--- src/rtl/spi_slave_fsm_burst.sv ---
// Control FSM for the SPI slave datapath: counts synchronised SCLK edges, decodes the
// address + R/W header and sequences the address latch, shift register, MISO enable and memory writes.
module spi_slave_fsm_burst #(
  parameter int ADDR_WIDTH = 7,
  parameter int DATA_WIDTH = 8,
  parameter int BURST_EN   = 1,
  localparam int CW = $clog2(((ADDR_WIDTH + 1) > DATA_WIDTH ? (ADDR_WIDTH + 1) : DATA_WIDTH) + 1)
) (
  input  logic          clk,
  input  logic          reset,
  input  logic          sclk_edge,
  input  logic          cs,
  input  logic          rw,
  output logic          miso_buff,
  output logic          dm_we,
  output logic          addr_we,
  output logic          sr_we,
  output logic          addr_inc,
  output logic          busy,
  output logic          abort,
  output logic [2:0]    state_dbg,
  output logic [CW-1:0] cnt_dbg
);

  typedef enum logic [2:0] {
    IDLE, GET_ADDR, GOT_ADDR, READ_LOAD, READ_SHIFT, WRITE_SHIFT, WRITE_COMMIT, DONE
  } state_t;

  localparam logic [CW-1:0] ADDR_LAST = CW'(ADDR_WIDTH);
  localparam logic [CW-1:0] DATA_LAST = CW'(DATA_WIDTH - 1);

  state_t        state, state_n;
  logic [CW-1:0] cnt, cnt_n;
  logic          count;
  // Set only when READ_LOAD is entered from a completed burst word, so the
  // first load after the header does not bump the address.
  logic          rd_inc, rd_inc_n;

  always_ff @(posedge clk or posedge reset) begin
    if (reset) begin
      state  <= IDLE;
      cnt    <= '0;
      rd_inc <= 1'b0;
    end else begin
      state  <= state_n;
      cnt    <= cnt_n;
      rd_inc <= rd_inc_n;
    end
  end

  always_comb begin
    state_n   = state;
    count     = 1'b0;
    rd_inc_n  = 1'b0;
    miso_buff = 1'b0;
    dm_we     = 1'b0;
    addr_we   = 1'b0;
    sr_we     = 1'b0;
    addr_inc  = 1'b0;
    abort     = 1'b0;
    case (state)
      IDLE: if (!cs) state_n = GET_ADDR;
      GET_ADDR: begin
        if (cs) begin
          state_n = IDLE;
          abort   = 1'b1;
        end else if (sclk_edge) begin
          if (cnt == ADDR_LAST) state_n = GOT_ADDR;
          else count = 1'b1;
        end
      end
      GOT_ADDR: begin
        if (cs) state_n = IDLE;
        else begin
          addr_we = 1'b1;
          state_n = rw ? READ_LOAD : WRITE_SHIFT;
        end
      end
      READ_LOAD: begin
        if (cs) state_n = IDLE;
        else begin
          sr_we    = 1'b1;
          addr_inc = rd_inc;
          state_n  = READ_SHIFT;
        end
      end
      READ_SHIFT: begin
        if (cs) begin
          state_n = IDLE;
          abort   = (cnt != '0);
        end else begin
          miso_buff = 1'b1;
          if (sclk_edge) begin
            if (cnt == DATA_LAST) begin
              if (BURST_EN != 0) begin
                state_n  = READ_LOAD;
                rd_inc_n = 1'b1;
              end else begin
                state_n = DONE;
              end
            end else begin
              count = 1'b1;
            end
          end
        end
      end
      WRITE_SHIFT: begin
        if (cs) begin
          state_n = IDLE;
          abort   = (cnt != '0);
        end else if (sclk_edge) begin
          if (cnt == DATA_LAST) state_n = WRITE_COMMIT;
          else count = 1'b1;
        end
      end
      WRITE_COMMIT: begin
        // The word is complete here, so it commits even if cs has just risen.
        dm_we = 1'b1;
        if (cs) state_n = IDLE;
        else begin
          addr_inc = (BURST_EN != 0);
          state_n  = (BURST_EN != 0) ? WRITE_SHIFT : DONE;
        end
      end
      DONE: if (cs) state_n = IDLE;
      default: state_n = IDLE;
    endcase
    if (state_n != state) cnt_n = '0;
    else if (count)       cnt_n = cnt + 1'b1;
    else                  cnt_n = cnt;
  end

  assign busy      = (state != IDLE);
  assign state_dbg = state;
  assign cnt_dbg   = cnt;

endmodule

--- config.mk ---
export PLATFORM = ihp-sg13g2
export DESIGN_NAME = spi_slave_fsm_burst
export DESIGN_NICKNAME = d
export VERILOG_FILES = /design/src/rtl/spi_slave_fsm_burst.sv
export SDC_FILE = /design/constraint.sdc
export NUM_CORES = 1
export LEC_CHECK = 0
export ABC_AREA = 1
export BUFFER_PORTS_ARGS = -buffer_cell sg13g2_buf_1
export CORE_AREA = 17 17 80 83
export CTS_BUF_LIST = sg13g2_buf_16
export DETAILED_ROUTE_END_ITERATION = 7
export DIE_AREA = 0 0 97 100
export GPL_TIMING_DRIVEN = 0
export PLACE_DENSITY_LB_ADDON = 0.05
export SKIP_LAST_GASP = 1
export SLEW_MARGIN = 0
export SYNTH_ARGS = -nofsm -noshare
export SYNTH_HDL_FRONTEND = slang
export SYNTH_SLANG_ARGS = --single-unit
--- constraint.sdc ---
create_clock -name clk -period 2.7 [get_ports clk]
set_input_delay 0.27 -clock clk [delete_from_list [all_inputs] [get_ports clk]]
set_output_delay 0.27 -clock clk [all_outputs]
set_load 0.02 [all_outputs]
==> results_dict.tcl, run 1 <==
set metrics [dict create \
    grt_max_degree 9 \
    tap-cell-count 0 \
    max_freq_mhz 835 \
    cts_resized 0 \
    totalPowerFinal_uw 391 \
    clock_latency_ns 0.12 \
    ys_seq_area_frac 0.388 \
    nets 105 \
    fin_crit_sh 0.444 \
    synth_warnings 1 \
    dpl.cell_count 95 \
    grt_pass1_wl_um 3330 \
    p_int_uw 335 \
    synth.distinct_cells 21 \
    track_usage 0.0332 \
    leakagePower_nw 160 \
    drt-pass1-iter-count 4 \
    min_path_type "reg2reg" \
    die_height_um 100 \
    synth_fp_nets 81 \
    cts_tree "built" \
    globalplace.congestion 0.476 \
    syn_area_per_cell_um2 13.3 \
    drcViolationCount 0 \
    h-tree-depth 1 \
    worstPathArrival_ns 0.93 \
    cts_buffers 3 \
    slew_viol_final 0 \
    cts_max_path_buffers 2 \
    cap_viol_max_count 0 \
    slew_headroom 0.921 \
    critical_path_class "reg2out" \
    ys_seq_elements 8 \
    antenna_found_initial 0 \
    rsz0062_at_grt "no" \
    pin_count 19 \
    pwr-share-comb 0.060 \
    dp_hpwl_um 1760 \
    setup_ws_ns 1.50 \
    core_um2 3770 \
    num_vias 524 \
    finalHoldViolCount 0 \
    rows 16 \
    die_w_um 97 \
    tightest_slew_ns 0.199 \
    start_util 0.268 \
    drt_iter0_markers 17 \
    wl_per_cell_um 20.7 \
    worstPathRequired_ns 2.43 \
    seqPwrFrac 0.431 \
    fillers 265 \
    ctsHoldBuffers 0 \
    netlist_instances 76 \
    cts-root-buf "buf_16" \
    pwr-share-clk 0.510 \
    powerDensity_nw_per_um2 304 \
    mostFrequentLayoutCells "buf_1 (19), nand2_1 (13), nand3_1 (8), dfrbpq_1 (8), inv_1 (7)" \
    worstPathMaxFanout 8 \
    wl_um 2020 \
    preCtsSetupSlack_ns 1.56 \
    vias_per_cell 5.35 \
    swShare 0.144 \
    finalClockSkew_ns 0.000208 \
    critPathLaunchType "register" \
    dieArea_um2 9700 \
    setup_tns_ns 0 \
    io_buffers 18 \
    fanout_violations 0 \
    route.antenna.remaining_nets 0 \
    syn_area_um2 1010 \
    grt-ovfl-total 0 \
    end_kind "output port" \
    numClockSinks 8 \
    drive_gt1_frac 0.214 \
    n_antenna_cell 0 \
    cts_setup_buffers 0 \
    min_period_ns 1.20 \
    ir_drop_mv 0.321 \
    setup_viol 0 \
    syn_to_final_growth_pct 27.1 \
    switching_power_uw 56.2 \
    final_common_cell "buf_1" \
    stdcell_count 98 \
    path_clk_slew_ns 0.02 \
    first_global_vias 563 \
    status "finished clean" \
]
-- power groups by stage --
| stage | clock (mW) | sequential, mW | combinational [mW] |
|---|---|---|---|
| 2_1_floorplan | 0 | 0.170 | 0.0149 |
| 4_1_cts | 0.201 | 0.168 | 0.0240 |
| 3_5_place_dp | 0 | 0.169 | 0.0239 |
| 6_report | 0.199 | 0.168 | 0.0234 |
| 5_1_grt | 0.205 | 0.169 | 0.0266 |
| 3_3_place_gp | 0 | 0.169 | 0.0242 |
-- through the flow --
stage,hold slack [ns],cell area [um^2],utilization
after floorplan,0.366,1010,-
after detailed placement,0.348,1150,0.304
after global routing,0.382,1280,0.340
final,0.345,1280,0.340
after CTS,0.353,1280,0.340
after global placement,0.349,1140,0.302
-- metal layers --
metal	vias to the layer above	track usage	wire (um)	part of all wire
Metal5	-	0	0	0
Metal4	0	0	0	0
Metal3	0	0.0536	932	0.46
Metal2	224	0.0836	1090	0.54
Metal1	300	-	-	-
-- critical path: stages, from the launching register on --
cell and delay [ns]:
dfrbpq_1 0.18, buf_1 0.17, nand2_1 0.08, inv_1 0.05, nand2_1 0.07, inv_1 0.05
a21o_1 0.10, buf_1 0.11
-- flip-flops by register name, indices dropped and copies added, names as in the netlist --
name and cells:
cnt_dbg 4, state_dbg 3, rd_inc 1
-- final timing paths --
path / start / endpoint / slack [ns] / cells past startpoint
hold / removal: cnt_dbg[3] / cnt_dbg[3] / 0.34 / 2
max in group asynchronous: reset / cnt_dbg[1] / 2.17 / 2
min in group asynchronous: reset / rd_inc / 0.51 / 2
hold reg to reg: cnt_dbg[3] / cnt_dbg[3] / 0.34 / 2
setup / recovery: state_dbg[1] / addr_inc / 1.50 / 7
setup reg to reg: state_dbg[1] / cnt_dbg[1] / 1.64 / 8
-- synth_stat cells (all sizes together) --
cell	instances	share of area
a21o	1	0.013
a21oi	5	0.056
dfrbpq	8	0.39
inv	11	0.070
nand2	16	0.13
nand2b	3	0.027
nand3	8	0.072
nand4	2	0.022
nor2	7	0.068
nor2b	4	0.047
nor3	7	0.070
nor4	1	0.011
o21ai	2	0.018
xnor2	1	0.014
-- kinds of logic (layout without fill, tap and decap cells) --
logic type	Yosys count	in the layout	synth area share
AND/OR/NAND/NOR	48	48	0.442
buffers and inverters	11	33	0.0700
AO/OA/AOI/OAI	8	8	0.0862
flip-flops	8	8	0.388
XOR/XNOR	1	1	0.0144
-- layout make-up --
| cell class | count | area [um^2] | share of cell area |
|---|---|---|---|
| Multi-Input combinational cell | 57 | 548 | 0.427 |
| Sequential cell | 8 | 392 | 0.305 |
| Timing Repair Buffer | 19 | 138 | 0.107 |
| Clock buffer | 3 | 136 | 0.106 |
| Inverter | 11 | 70.8 | 0.0551 |
No activity file was read; power rests on OpenSTA's default activity.
==> inputs of run 2 (changes only) <==
--- a/config.mk
+++ b/config.mk
@@ -5,7 +5,7 @@
 export SDC_FILE = /design/constraint.sdc
 export NUM_CORES = 1
 export LEC_CHECK = 0
-export ABC_AREA = 1
+export ABC_AREA = 0
 export BUFFER_PORTS_ARGS = -buffer_cell sg13g2_buf_1
 export CORE_AREA = 17 17 80 83
 export CTS_BUF_LIST = sg13g2_buf_16
==> constraint.sdc (replaced) <==
create_clock -name clk -period 1.05 [get_ports clk]
set_input_delay 0.105 -clock clk [delete_from_list [all_inputs] [get_ports clk]]
set_output_delay 0.105 -clock clk [all_outputs]
set_load 0.02 [all_outputs]
==> results_dict.tcl, run 2 <==
set metrics [dict create \
    drt_iter0_markers 24 \
    ys_seq_elements 8 \
    setup_tns_ns 0 \
    finalInstanceArea_um2 1220 \
    pwr-share-comb 0.044 \
    ir_drop_mv 2.76 \
    powerDensity_nw_per_um2 810 \
    mostFrequentLayoutCells "buf_1 (20), nand2_1 (10), nor2_1 (6), o21ai_1 (6), dfrbpq_1 (6)" \
    placed_cell_area_um2 1060 \
    core_um2 3770 \
    die_w_um 97 \
    nets 96 \
    area.sequential_um2 396 \
    die_height_um 100 \
    worstPathMaxFanout 8 \
    syn_area_um2 916 \
    drcViolationCount 0 \
    fanout_violations 0 \
    max_freq_mhz 1020 \
    synth_most_common_cell "nand2_1" \
    totalPowerFinal_uw 992 \
    finalHoldViolCount 0 \
    tap-cell-count 0 \
    netlist_instances 64 \
    grt_max_degree 9 \
    final_common_cell "buf_1" \
    switching_power_uw 139 \
    rsz0062_at_grt "yes" \
    critPathLaunchType "register" \
    ctsHoldBuffers 0 \
    multiInputGateArea_um2 484 \
    status "finished clean" \
    leakagePower_nw 161 \
    worstPathRequired_ns 0.94 \
    cts-root-buf "buf_16" \
    grt_pass1_wl_um 3390 \
    synthSimpleGateAreaFrac 0.329 \
    grt-ovfl-total 0 \
    cts_tree "built" \
    swShare 0.140 \
    finalClockSkew_ns 0.00100 \
    min_path_type "in2reg" \
    slew_viol_final 0 \
    yosys-top-cells-count "nand2_1 (10), dfrbpq_1 (8), nor2_1 (6), o21ai_1 (6), inv_1 (4)" \
    muxShareOfSynthArea 0 \
    syn_area_per_cell_um2 14.3 \
    pin_count 19 \
    route.antenna.remaining_nets 0 \
    wl_per_cell_um 23.8 \
    setup_ws_ns 0.0707 \
    end_kind "output port" \
    min_period_ns 0.979 \
    synth.distinct_cells 21 \
    track_usage 0.0347 \
    synth.largest_area_cell "dfrbpq_1" \
    largest_reg_flops 4 \
    antenna_found_initial 0 \
    h-tree-depth 1 \
    dpl.cell_count 84 \
    critical_path_class "reg2out" \
    synth.area.top_cells "dfrbpq_1 (43%), nand2_1 (7.9%), o21ai_1 (5.9%)" \
    synth-xor-area-share 0.0475 \
    ys_seq_area_frac 0.428 \
    rows 16 \
    synth-compound-area-share 0.146 \
    fillers 272 \
    stdcell_count 89 \
    drive_gt1_frac 0.112 \
    netlist.area_leader.share 0.428 \
    p_int_uw 852 \
    path_clk_slew_ns 0.02 \
    drt-pass1-iter-count 4 \
    cts_max_path_buffers 2 \
    ys.flop_type "dfrbpq_1" \
    numClockSinks 8 \
    setup_viol 0 \
    vias_per_cell 5.74 \
    worstPathArrival_ns 0.87 \
    globalplace.congestion 0.468 \
    seqPwrFrac 0.433 \
    wl_um 2120 \
    pwr-share-clk 0.522 \
    tightest_slew_ns 0.212 \
    cts_buffers 3 \
    dieArea_um2 9700 \
    fin_crit_sh 0.933 \
    synth_warnings 1 \
    io_buffers 18 \
    clock_latency_ns 0.12 \
    cap_viol_max_count 0 \
    synth_fp_nets 69 \
    synth_comb_area_leader "simple AND/OR/NAND/NOR gates" \
    num_vias 511 \
    start_util 0.243 \
    first_global_vias 549 \
    slew_headroom 0.915 \
    preCtsSetupSlack_ns -0.00708 \
    n_antenna_cell 0 \
    dp_hpwl_um 1700 \
    syn_to_final_growth_pct 33.7 \
]
[run 2: changes by cell type in the layout (fill, tap and decap cells not counted), sizes merged, moves of 4 or more]
cell and change:
buf +4, inv -7, nand2 -6, nand3 -6
nor3 -4, o21ai +4
[run 2: timing repair]
item,4_1_cts,5_1_grt
endpoints found under the setup margin,2,7
pin swaps,1,2
gates resized for setup,1,4
setup buffers,1,1
[run 2: worst max-delay path: stages, from the launching register on]
cell	delay, ns
dfrbpq_1	0.22
buf_8	0.10
buf_2	0.12
nor4_1	0.17
buf_1	0.16
[run 2: power by group through the flow]
stage | sequential, mW | clock [mW] | combinational [mW]
6_report | 0.430 | 0.518 | 0.0439
5_1_grt | 0.431 | 0.537 | 0.0493
4_1_cts | 0.429 | 0.524 | 0.0444
3_5_place_dp | 0.431 | 0 | 0.0442
3_3_place_gp | 0.431 | 0 | 0.0446
2_1_floorplan | 0.433 | 0 | 0.0237
[run 2: cell families (layout without fill, tap and decap cells)]
kind of cell    count (synthesis)  after routing
simple gates                   35             35
buf+inv                         5             30
xor+xnor                        3              3
flops                           8              8
compound gates                 13             13
[run 2: layout make-up]
cell class                      instances  area share
Multi-Input combinational cell         51       0.396
Sequential cell                         8       0.323
Timing Repair Buffer                   22       0.133
Clock buffer                            3       0.111
Buffer                                  1      0.0193
Inverter                                4      0.0178
[run 2: path summary, 6_finish.rpt]
path | depth (start not counted) | startpoint | slack, ns | endpoint
worst max-delay path | 4 | state_dbg[1] | 0.07 | abort
worst min-delay path | 2 | rw | 0.17 | state_dbg[2]
worst max register to register | 4 | cnt_dbg[2] | 0.08 | state_dbg[0]
worst min register to register | 2 | cnt_dbg[1] | 0.33 | cnt_dbg[1]
max in group asynchronous | 2 | reset | 0.67 | cnt_dbg[2]
min in group asynchronous | 2 | reset | 0.36 | cnt_dbg[0]
[run 2: metrics by stage]
step	utilization	hold WS, ns
floorplan	-	0.161
global placement	0.277	0.313
detailed placement	0.281	0.293
CTS	0.320	0.167
global route	0.325	0.181
finish	0.325	0.168
[run 2: metal layers]
metal   global-route usage  part of all wire  routed length [um]  vias up
Metal4                   0            0.0024                   5        0
Metal3              0.0532              0.47                1000        2
Metal2              0.0911              0.52                1110      226
Metal1                   -                 -                   -      283
Metal5                   0                 0                   0        -
==> inputs of run 3 (changes only) <==
--- a/config.mk
+++ b/config.mk
@@ -11,7 +11,7 @@
 export CTS_BUF_LIST = sg13g2_buf_16
 export DETAILED_ROUTE_END_ITERATION = 7
 export DIE_AREA = 0 0 97 100
-export GPL_TIMING_DRIVEN = 0
+export GPL_TIMING_DRIVEN = 1
 export PLACE_DENSITY_LB_ADDON = 0.05
 export SKIP_LAST_GASP = 1
 export SLEW_MARGIN = 0
==> results_dict.tcl, run 3 (synthesized netlist as in run 2, its figures left out) <==
set metrics [dict create \
    status "finished clean" \
    core_um2 3770 \
    io_buffers 18 \
    nets 98 \
    cts_tree "built" \
    fanout_violations 0 \
    totalPowerFinal_uw 999 \
    cts_buffers 3 \
    finalClockSkew_ns 0.000241 \
    slew_viol_final 0 \
    critical_path_class "reg2out" \
    dieArea_um2 9700 \
    tap-cell-count 0 \
    n_antenna_cell 0 \
    worstPathRequired_ns 0.94 \
    route.antenna.remaining_nets 0 \
    min_period_ns 0.962 \
    ir_drop_mv 2.24 \
    start_util 0.243 \
    drive_gt1_frac 0.0549 \
    rows 16 \
    cts_resized 0 \
    die_w_um 97 \
    largest_reg_flops 4 \
    first_global_vias 554 \
    drcViolationCount 0 \
    drt-pass1-iter-count 2 \
    drt_iter0_markers 48 \
    dp_hpwl_um 1740 \
    worstPathArrival_ns 0.86 \
    vias_per_cell 5.95 \
    wl_um 2190 \
    rsz0062_at_grt "no" \
    num_vias 541 \
    preCtsSetupSlack_ns 0.155 \
    fin_crit_sh 0.916 \
    finalHoldViolCount 0 \
    leakagePower_nw 164 \
    pin_count 19 \
    track_usage 0.0337 \
    syn_to_final_growth_pct 32.3 \
    antenna_found_initial 0 \
    min_path_type "in2reg" \
    cts-root-buf "buf_16" \
    grt-ovfl-total 0 \
    whs_ns 0.163 \
    worstPathMaxFanout 5 \
    end_kind "output port" \
    cap_viol_max_count 0 \
    setup_tns_ns 0 \
    dpl.cell_count 88 \
    path_clk_slew_ns 0.02 \
    tightest_slew_ns 0.236 \
    wl_per_cell_um 24.1 \
    slew_headroom 0.906 \
    final_common_cell "buf_1" \
    setup_ws_ns 0.0884 \
    h-tree-depth 1 \
    stdcell_count 91 \
    max_freq_mhz 1040 \
    numClockSinks 8 \
    ctsHoldBuffers 0 \
    mostFrequentLayoutCells "buf_1 (24), nand2_1 (10), dfrbpq_1 (8)" \
    critPathLaunchType "register" \
    grt_pass1_wl_um 3350 \
    setup_viol 0 \
    cts_max_path_buffers 2 \
    clock_latency_ns 0.12 \
    grt_max_degree 9 \
    powerDensity_nw_per_um2 824 \
    die_height_um 100 \
    cts_setup_buffers 0 \
    globalplace.congestion 0.456 \
]
-- run 3: cell types whose count changed in the layout (fill, tap and decap cells not counted) --
cell / delta
nand2b_2: -1
nand2b_1: +1
dfrbpq_2: -2
buf_8: -1
dfrbpq_1: +2
buf_1: +4
buf_2: -1
-- run 3: worst paths after layout --
| kind | from | to | slack (ns) | cells after the start |
|---|---|---|---|---|
| max in group asynchronous | reset | state_dbg[2] | 0.65 | 2 |
| worst min-delay path | rw | state_dbg[2] | 0.16 | 2 |
| worst max register to register | state_dbg[0] | cnt_dbg[0] | 0.17 | 4 |
| worst max-delay path | state_dbg[2] | abort | 0.09 | 5 |
| min in group asynchronous | reset | cnt_dbg[3] | 0.38 | 2 |
| worst min register to register | cnt_dbg[3] | cnt_dbg[3] | 0.32 | 2 |
-- run 3: power by group --
part / switching, mW / internal (mW)
combinational: 0.0337 / 0.0173
clock: 0.109 / 0.415
sequential: 0.00359 / 0.420
total: 0.147 / 0.852
-- run 3: final cells by class --
cell class / instances / area, um^2
repair buffers: 25 / 183
clock buffers: 3 / 136
inverters: 4 / 21.8
fillers: 261 / 2560
multi-input cells: 51 / 479
flip-flops and latches: 8 / 392
-- run 3: worst max-delay path: stages, from the launching register on --
cell and delay [ns]:
dfrbpq_1 0.21, buf_1 0.15, nand2b_1 0.07, nor4_1 0.12
nor4_1 0.06, buf_1 0.12
-- run 3: per-layer routing --
| layer | wire length, um | share of wire | up-vias | track usage |
|---|---|---|---|---|
| Metal1 | - | - | 288 | - |
| Metal2 | 1120 | 0.51 | 253 | 0.0810 |
| Metal3 | 1070 | 0.49 | 0 | 0.0570 |
| Metal4 | 0 | 0 | 0 | 0 |
| Metal5 | 0 | 0 | - | 0 |
-- run 3: stage by stage --
stage	area (um^2)	util
finish	1210	0.321
global route	1210	0.321
CTS	1210	0.321
detailed placement	1080	0.285
global placement	1080	0.285
floorplan	916	-
